### config.mk
export PLATFORM = asap7
export DESIGN_NAME = seq_shifter
export DESIGN_NICKNAME = d
export VERILOG_FILES = /design/src/rtl/seq_shifter.sv
export SDC_FILE = /design/constraint.sdc
export NUM_CORES = 1
export LEC_CHECK = 0
export ABC_AREA = 1
export ABC_CLOCK_PERIOD_IN_PS = 435
export BUFFER_PORTS_ARGS = -buffer_cell BUFx2_ASAP7_75t_R
export CAP_MARGIN = 30
export CORE_MARGIN = 1
export CORE_UTILIZATION = 54
export CORNER = WC
export DETAILED_ROUTE_END_ITERATION = 12
export PLACE_DENSITY_LB_ADDON = 0.15
export SETUP_SLACK_MARGIN = 30.0
export SYNTH_ARGS = -nofsm -noshare
export SYNTH_HDL_FRONTEND = slang
export SYNTH_SLANG_ARGS = --single-unit
### constraint.sdc
# times in ps, capacitances in fF
create_clock -name clk -period 435 [get_ports clk]
set_clock_uncertainty 5 [all_clocks]
set_input_delay 43.5 -clock clk [delete_from_list [all_inputs] [get_ports clk]]
set_output_delay 43.5 -clock clk [all_outputs]
set_load 1 [all_outputs]
### src/rtl/seq_shifter.sv
// seq_shifter -- iterative shift/rotate engine for the datapath ALU.
//
// Shifts an operand by 0..WIDTH-1 positions, at most STEP positions per
// cycle, and reports completion with a one-cycle done pulse.
//
// Parameters:
//   WIDTH  data width (power of two, >= 4)
//   SHW    shift-amount width, derived from WIDTH; do not override
//   STEP   max bit positions moved per cycle (power of two, 1..WIDTH)
//
// Ports:
//   clk      rising-edge clock
//   reset    synchronous, active-high
//   start    request; only accepted in IDLE or DONE
//   op       000 SLL, 001 SRL, 010 SRA, 011 ROL, 100 ROR; others illegal
//   data_in  operand, captured on an accepted start
//   amount   shift count, captured on an accepted start
//   busy     high while shifting
//   done     one-cycle pulse, result valid
//   err      pulses with done for an illegal op
//   result   registered result, held until the next completion
//   carry    last bit moved out (0 for amount 0)
//   zero     result == 0, registered with result
//
// Build option: define SEQ_SHIFTER_ROTATE_EN to build ROL/ROR. Without it
// opcodes 011/100 are reported as illegal.
module seq_shifter #(
  parameter int WIDTH = 16,
  parameter int SHW   = $clog2(WIDTH),
  parameter int STEP  = 4
) (
  input  logic             clk,
  input  logic             reset,
  input  logic             start,
  input  logic [2:0]       op,
  input  logic [WIDTH-1:0] data_in,
  input  logic [SHW-1:0]   amount,
  output logic             busy,
  output logic             done,
  output logic             err,
  output logic [WIDTH-1:0] result,
  output logic             carry,
  output logic             zero
);

  localparam logic [1:0] IDLE  = 2'd0;
  localparam logic [1:0] SHIFT = 2'd1;
  localparam logic [1:0] DONE  = 2'd2;

  localparam logic [2:0] OP_SLL = 3'b000;
  localparam logic [2:0] OP_SRL = 3'b001;
  localparam logic [2:0] OP_SRA = 3'b010;
  localparam logic [2:0] OP_ROL = 3'b011;
  localparam logic [2:0] OP_ROR = 3'b100;

  // One extra bit so STEP == WIDTH and WIDTH itself are representable.
  localparam logic [SHW:0] STEP_K  = (SHW+1)'(STEP);
  localparam logic [SHW:0] WIDTH_K = (SHW+1)'(WIDTH);

  logic [1:0]       state;
  logic [WIDTH-1:0] work;
  logic [SHW-1:0]   rem;
  logic [2:0]       op_q;
  logic             err_q;

  logic [SHW:0]     k;
  logic [SHW-1:0]   rem_nxt;
  logic [WIDTH-1:0] work_nxt;
  logic [WIDTH-1:0] left_out;
  logic [WIDTH-1:0] right_out;
  logic             carry_nxt;

  function automatic logic op_legal(input logic [2:0] o);
`ifdef SEQ_SHIFTER_ROTATE_EN
    return (o <= OP_ROR);
`else
    return (o <= OP_SRA);
`endif
  endfunction

  // One shift step. k is never larger than rem, so rem cannot underflow
  // and k < WIDTH always holds while shifting.
  always_comb begin
    k         = ({1'b0, rem} > STEP_K) ? STEP_K : {1'b0, rem};
    rem_nxt   = rem - k[SHW-1:0];
    // Bit 0 of these is the last bit leaving the left / right end.
    left_out  = work >> (WIDTH_K - k);
    right_out = work >> (k - 1'b1);
    work_nxt  = work;
    carry_nxt = 1'b0;
    case (op_q)
      OP_SLL: begin
        work_nxt  = work << k;
        carry_nxt = left_out[0];
      end
      OP_SRL: begin
        work_nxt  = work >> k;
        carry_nxt = right_out[0];
      end
      OP_SRA: begin
        work_nxt  = $signed(work) >>> k;
        carry_nxt = right_out[0];
      end
`ifdef SEQ_SHIFTER_ROTATE_EN
      OP_ROL: begin
        work_nxt  = (work << k) | (work >> (WIDTH_K - k));
        carry_nxt = left_out[0];
      end
      OP_ROR: begin
        work_nxt  = (work >> k) | (work << (WIDTH_K - k));
        carry_nxt = right_out[0];
      end
`endif
      default: ;
    endcase
  end

  always_ff @(posedge clk) begin
    if (reset) begin
      state  <= IDLE;
      work   <= '0;
      rem    <= '0;
      op_q   <= OP_SLL;
      err_q  <= 1'b0;
      result <= '0;
      carry  <= 1'b0;
      zero   <= 1'b1;
    end else begin
      case (state)
        IDLE, DONE: begin
          if (start) begin
            op_q <= op;
            work <= data_in;
            rem  <= amount;
            if (amount != '0 && op_legal(op)) begin
              state <= SHIFT;
              err_q <= 1'b0;
            end else begin
              // Nothing to shift (or illegal): complete with the operand.
              state  <= DONE;
              err_q  <= !op_legal(op);
              result <= data_in;
              carry  <= 1'b0;
              zero   <= (data_in == '0);
            end
          end else begin
            state <= IDLE;
          end
        end
        SHIFT: begin
          work <= work_nxt;
          rem  <= rem_nxt;
          if (rem_nxt == '0) begin
            state  <= DONE;
            result <= work_nxt;
            carry  <= carry_nxt;
            zero   <= (work_nxt == '0);
          end
        end
        default: state <= IDLE;
      endcase
    end
  end

  assign busy = (state == SHIFT);
  assign done = (state == DONE);
  assign err  = done & err_q;

endmodule

==> results of run 1 <==
-- metal layers --
layer | global-route usage, % | vias up | part of all wire [%]
M7 | 0 | - | 0
M6 | 0 | 0 | 0
M5 | 2.79 | 0 | 2.1
M4 | 3.61 | 38 | 13
M3 | 26.0 | 395 | 49
M2 | 30.0 | 2840 | 36
M1 | - | 2102 | -
-- synthesized netlist by cell type, drive strengths merged --
cell	n
AND2	21
AND3	6
AND5	1
AO21	51
AO22	2
AO32	2
AOI21	75
AOI211	1
AOI22	5
BUF	33
DFFHQN	44
INV	69
NAND2	60
NAND3	11
NOR2	57
NOR3	9
OA21	12
OA211	4
OAI21	54
OAI22	2
OR2	3
OR3	6
OR4	2
OR5	2
-- cells by family after synthesis --
| group | Yosys count |
|---|---|
| AND/OR/NAND/NOR | 178 |
| AO/OA/AOI/OAI | 208 |
| buffers and inverters | 102 |
| flip-flops | 44 |
-- power by group through the flow --
stage	logic (mW)	registers (mW)	clock network, mW
6_report	0.183	0.114	0.0450
5_1_grt	0.190	0.114	0.0484
4_1_cts	0.176	0.113	0.0453
3_5_place_dp	0.162	0.117	0
3_3_place_gp	0.161	0.117	0
2_1_floorplan	0.118	0.116	0
-- worst register-to-register path, stage by stage, from the launching register on --
cell	delay, ps
DFFHQNx1	115
NAND2x2	54
BUFx6f	42
NOR2x2	26
INVx3	24
OAI21x1	21
NAND2x1	30
NAND2x1	30
NAND2x1	24
AOI21x1	23
BUFx3	33
AO21x1	40
AOI21x1	21
-- stage by stage --
step / hold WS [ps] / std cells / setup WS (ps) / util, % / total power, mW
2_1_floorplan: 50.7 / 532 / -53.0 / - / 0.234
3_3_place_gp: 84.6 / 740 / -67.6 / 67.7 / 0.278
6_report: 7.89 / 779 / -72.0 / 73.1 / 0.341
5_1_grt: 0.261 / 779 / -86.2 / 73.1 / 0.352
3_5_place_dp: 85.5 / 740 / -73.9 / 67.7 / 0.279
4_1_cts: 0.624 / 772 / -60.7 / 71.8 / 0.335
-- what timing repair did --
item,CTS,global route
hold buffers,5,2
setup endpoints to repair,39,40
setup buffers,17,5
hold endpoints to repair,6,2
pin swaps,30,24
gates cloned,2,0
resized for setup,54,31
-- flip-flops by register name (all words and copies together) (netlist names) --
register  count
rem           4
carry         1
result       16
op_q          3
state         2
work         16
err_q         1
zero          1
-- how the worst max path moves through the flow --
stage / start / end / slack [ps] / cells after the start
finish: rem[2] / result[2] / -72 / 12
global route: rem[2] / result[2] / -86 / 12
CTS: rem[2] / zero / -61 / 12
detailed placement: rem[3] / work[1] / -74 / 10
global placement: rem[3] / zero / -68 / 11
floorplan: rem[3] / zero / -53 / 14
-- layout make-up --
class | count | area (sq um) | share of cell area, %
repair buffers | 195 | 17.2 | 22.1
flip-flops and latches | 44 | 12.8 | 16.4
multi-input cells | 387 | 41.9 | 53.6
clock buffers | 8 | 0.627 | 0.802
well taps | 76 | 2.22 | 2.83
inverters | 69 | 3.37 | 4.31
==> flow_summary_export.csv, run 1 <==
group,metric,value,unit
synthesis,synth_fa_ha_area_share,0,%
detailed_routing,m3WireLength,771,microns
die,die_w,12.5,microns
detailed_routing,drc,0,
cells_and_area,final_area,78.2,sq um
synthesis,synth_nets,558,
synthesis,synth-simple-area-share,29.7,%
die,num_io_pins,47,
die,start_util,55.4,%
worst_setup_path,crit_chain,"NAND2x2, BUFx6f, NOR2x2, INVx3, OAI21x1, NAND2x1, NAND2x1, NAND2x1, AOI21x1, BUFx3, AO21x1, AOI21x1",
synthesis,yosys.area.top_type_share,21.7,%
clock_network,tritoncts,"done",
synthesis,syn_area_per_cell,0.111,sq um
worst_setup_path,crit_path_top_delay_cell,"DFFHQNx1",
cells_and_area,nets,728,
timing,finalMaxSlewViolations,0,
cells_and_area,drive_above_1_share,40.4,%
timing,slew_headroom,53.6,%
die,row_count,38,
clock_network,path_clk_slew,60,ps
synthesis,ys_seq_area_share,21.7,%
synthesis,synth_comb_area_leader,"compound AO/OA/AOI/OAI gates",
worst_setup_path,r2r_end,"result[2]",
worst_setup_path,cpPeakStageDelay,115,ps
power_and_ir_drop,p_per_area,4360,nW/um^2
detailed_routing,viasPerCell,6.90,
power_and_ir_drop,clock_power_share,13.2,%
power_and_ir_drop,switching_power,0.138,mW
synthesis,ys_ff_latch,44,
timing,min_period,507,ps
detailed_routing,vias,5375,
cells_and_area,fillers,544,
synthesis,synth_cells,532,
worst_setup_path,required,491,ps
detailed_routing,route.m4.wl,200,microns
die,core,107,sq um
power_and_ir_drop,switching_share,40.3,%
synthesis,yosys.cell_types.count,30,
detailed_routing,drtIter0Drc,74,
synthesis,synth_area,59.2,sq um
timing,rsz0062_at_grt,"true",
power_and_ir_drop,intPower,0.203,mW
timing,worst_slew_pin_slew,149,ps
clock_network,htreeDepth,2,
clock_network,cts.sinks,44,
cells_and_area,synthToLayoutAreaGrowth,32.1,%
placed_design,routabilityCongestion,0.657,
worst_setup_path,cp_max_fo,6,
global_routing,grt_pass1_vias,4978,
synthesis,yosys.area.top_type,"DFFHQNx1",
timing,tns,-1684,ps
die,die_h,12.5,microns
worst_setup_path,reg2reg_from,"rem[2]",
global_routing,grt_max_degree,20,
global_routing,grt_first_pass_wirelength,2.51,mm
power_and_ir_drop,leakage,999,nW
min_path,hold_end,"work[14]",
cells_and_area,final_cell_mix,"130 x BUFx2, 75 x AOI21x1, 54 x INVx1, 54 x OAI21x1",
placed_design,place_hpwl,1.22,mm
clock_network,clk_latency,83,ps
detailed_routing,drt-total-wl,1.58,mm
detailed_routing,first_pass_iters,4,
worst_setup_path,crit_buf_inv,3,
die,die-area,156,sq um
synthesis,synth_compound_area_share,38.7,%
global_routing,grt_overflow_total,0,
timing,finalSetupViolCount,34,
clock_network,numCtsBuffers,5,
global_routing,globalRouteTotalUtil,12.8,%
worst_setup_path,reg2reg_depth,12,
power_and_ir_drop,power.share.sequential,33.3,%
clock_network,cts-root-buf,"BUFx2",
synthesis,synth_area_leaders,"DFFHQNx1 22%, AOI21x1 15%, OAI21x1 11%",
run_status,violations,"negative setup slack",
worst_setup_path,startpoint_type,"flip-flop",
clock_network,clockBufferDepth,2,
run_status,outcome,"finished, violations left",
cells_and_area,final_common_cell,"BUFx2",
placed_design,io_buffer_count,46,
detailed_routing,wl_m2,573,microns
cells_and_area,n_antenna_cell,0,
synthesis,yosys_warnings,1,
synthesis,synth-xor-area-share,0,%
min_path,worstHoldStart,"data_in[14]",
timing,period_share,117,%
power_and_ir_drop,vdd_drop_max,1620,uV
placed_design,postPlaceCellArea,72.3,sq um
min_path,whs_path_depth,4,
worst_setup_path,cp.arrival,563,ps
timing,hold_violations,0,
timing,fmax,1.97,GHz
power_and_ir_drop,comb_power_share,53.5,%
min_path,hold_class,"in2reg",
detailed_routing,wl_per_cell,2.03,microns
job,drv_cap,0,
worst_setup_path,criticalPathCategory,"reg2reg",
worst_setup_path,crit_family,"simple AND/OR/NAND/NOR gates",
worst_setup_path,end_kind,"flip-flop",
worst_setup_path,r2r_slack,-72,ps
worst_setup_path,cp_common_cell,"NAND2x1",
timing,finalWorstSetupSlack,-72.0,ps
detailed_routing,ant_nets,0,
Power figures use the tool's default switching activity.
==> run 2, diff against run 1 <==
--- a/config.mk
+++ b/config.mk
@@ -6,11 +6,10 @@
 export NUM_CORES = 1
 export LEC_CHECK = 0
 export ABC_AREA = 1
-export ABC_CLOCK_PERIOD_IN_PS = 435
 export BUFFER_PORTS_ARGS = -buffer_cell BUFx2_ASAP7_75t_R
 export CAP_MARGIN = 30
 export CORE_MARGIN = 1
-export CORE_UTILIZATION = 54
+export CORE_UTILIZATION = 55
 export CORNER = WC
 export DETAILED_ROUTE_END_ITERATION = 12
 export PLACE_DENSITY_LB_ADDON = 0.15
==> constraint.sdc (replaced) <==
# times in ps, capacitances in fF
create_clock -name clk -period 575 [get_ports clk]
set_clock_uncertainty 5 [all_clocks]
set_input_delay 57.5 -clock clk [delete_from_list [all_inputs] [get_ports clk]]
set_output_delay 57.5 -clock clk [all_outputs]
set_load 1 [all_outputs]
==> run 2 against run 1 <==
  * The flow now finishes without violations
  * Utilization is 10 points lower
  * Highest routed layer unchanged
  * Flip-flop and latch count stayed put
  * Via count is 9.2% lower
==> flow_summary_export.csv, run 2 (synthesis results as in run 1) <==
group,metric,value,unit
global_routing,grt_overflow_total,0,
detailed_routing,wl_per_cell,2.11,microns
die,die-area,153,sq um
cells_and_area,n_antenna_cell,0,
global_routing,grt_first_pass_wirelength,2.23,mm
job,drv_cap,0,
detailed_routing,drc,0,
timing,fin_hold_ws,5.90,ps
power_and_ir_drop,leakage,742,nW
timing,hold_violations,0,
die,start_util,56.0,%
min_path,hold_class,"in2reg",
clock_network,numCtsBuffers,5,
detailed_routing,vias,4883,
timing,slew_headroom,44.3,%
global_routing,grt_max_degree,34,
detailed_routing,drtIter0Drc,86,
clock_network,htreeDepth,2,
placed_design,io_buffer_count,46,
timing,min_period,524,ps
clock_network,clockBufferDepth,2,
worst_setup_path,cp.arrival,582,ps
global_routing,globalRouteTotalUtil,11.4,%
placed_design,routabilityCongestion,0.612,
timing,finalMaxSlewViolations,0,
die,die_w,12.4,microns
cells_and_area,final_common_cell,"BUFx2",
timing,worst_slew_pin_slew,178,ps
clock_network,clk_latency,85,ps
run_status,outcome,"finished clean",
detailed_routing,ant_nets,0,
die,die_h,12.4,microns
cells_and_area,nets,612,
detailed_routing,drt-total-wl,1.40,mm
cells_and_area,multiInputGateArea,41.0,sq um
clock_network,cts-root-buf,"BUFx2",
min_path,worstHoldStart,"op[0]",
die,num_io_pins,47,
detailed_routing,viasPerCell,7.37,
power_and_ir_drop,vdd_drop_max,1470,uV
placed_design,place_hpwl,1.08,mm
cells_and_area,final_area,66.4,sq um
worst_setup_path,startpoint_type,"flip-flop",
timing,tns,0,ps
clock_network,path_clk_slew,65,ps
die,core,106,sq um
timing,finalSetupViolCount,0,
worst_setup_path,required,632,ps
worst_setup_path,reg2reg_from,"rem[3]",
cells_and_area,fillers,620,
clock_network,tritoncts,"done",
worst_setup_path,startpoint,"rem[3]",
cells_and_area,synthToLayoutAreaGrowth,12.1,%
worst_setup_path,criticalPathCategory,"reg2reg",
cells_and_area,reg_top3,"result (16), work (16), rem (4)",
timing,period_share,91.2,%
cells_and_area,final_cell_mix,"77 x BUFx2, 75 x AOI21x1, 63 x INVx1",
power_and_ir_drop,p_per_area,3620,nW/um^2
die,row_count,38,
worst_setup_path,cp_max_fo,12,
placed_design,postPlaceCellArea,63.6,sq um
timing,fmax,1.91,GHz
detailed_routing,first_pass_iters,4,
global_routing,grt_pass1_vias,4502,
cells_and_area,drive_above_1_share,25.0,%
clock_network,cts.sinks,44,
cells_and_area,final-seq-area,12.8,sq um
worst_setup_path,end_kind,"flip-flop",
timing,rsz0062_at_grt,"false",
==> run 2: per-layer routing <==
metal / wire length, microns / track usage, % / vias up / share of wire [%]
M1: - / - / 1870 / -
M2: 552 / 28.0 / 2627 / 39
M3: 647 / 22.1 / 343 / 46
M4: 154 / 2.47 / 43 / 11
M5: 44 / 2.83 / 0 / 3.1
M6: 0 / 0 / 0 / 0
M7: 0 / 0 / - / 0
==> run 2: worst paths after layout <==
path	endpoint	slack, ps	depth (start not counted)
worst max-delay path	zero	51	13
worst min-delay path	err_q	6	3
worst max register to register	zero	51	13
worst min register to register	result[0]	92	2
==> run 2: final cells by class <==
| type | instances | share of cell area [%] |
|---|---|---|
| multi-input cells | 386 | 61.8 |
| flip-flops and latches | 44 | 19.3 |
| repair buffers | 80 | 9.34 |
| inverters | 69 | 4.70 |
| well taps | 76 | 3.34 |
| clock buffers | 7 | 1.32 |
| clock inverters | 1 | 0.154 |
==> run 2: through the flow <==
step / setup slack [ps] / total power, mW / cells / util [%]
2_1_floorplan: 80.9 / 0.174 / 532 / -
6_report: 50.6 / 0.240 / 663 / 62.7
5_1_grt: 30.2 / 0.248 / 663 / 62.7
4_1_cts: 33.3 / 0.238 / 658 / 62.2
3_5_place_dp: 7.58 / 0.191 / 641 / 60.1
3_3_place_gp: 20.6 / 0.191 / 641 / 60.1
==> run 2: critical path: stages, from the launching register on <==
cell	delay (ps)
DFFHQNx1	107
BUFx2	54
NAND3x1	30
BUFx5	56
NOR2x1	32
NOR2x1	35
NOR2x1	26
OAI21x1	26
NAND2x1	30
NOR3x1	27
NAND2x1	18
NOR2x1	18
AOI21x1	16
OAI21x1	19
==> run 2: power by group <==
part	total [mW]	switching [mW]	leakage (nW)	internal (mW)
registers	0.0869	0.00727	125	0.0795
logic	0.106	0.0662	600	0.0396
clock network	0.0469	0.0240	17.3	0.0230
==> run 2: what timing repair did <==
action,4_1_cts,5_1_grt
setup endpoints to repair,5,4
pin swaps,1,2
setup buffers,7,4
endpoints found under the hold margin,2,2
hold buffers,2,1
resized for setup,4,6
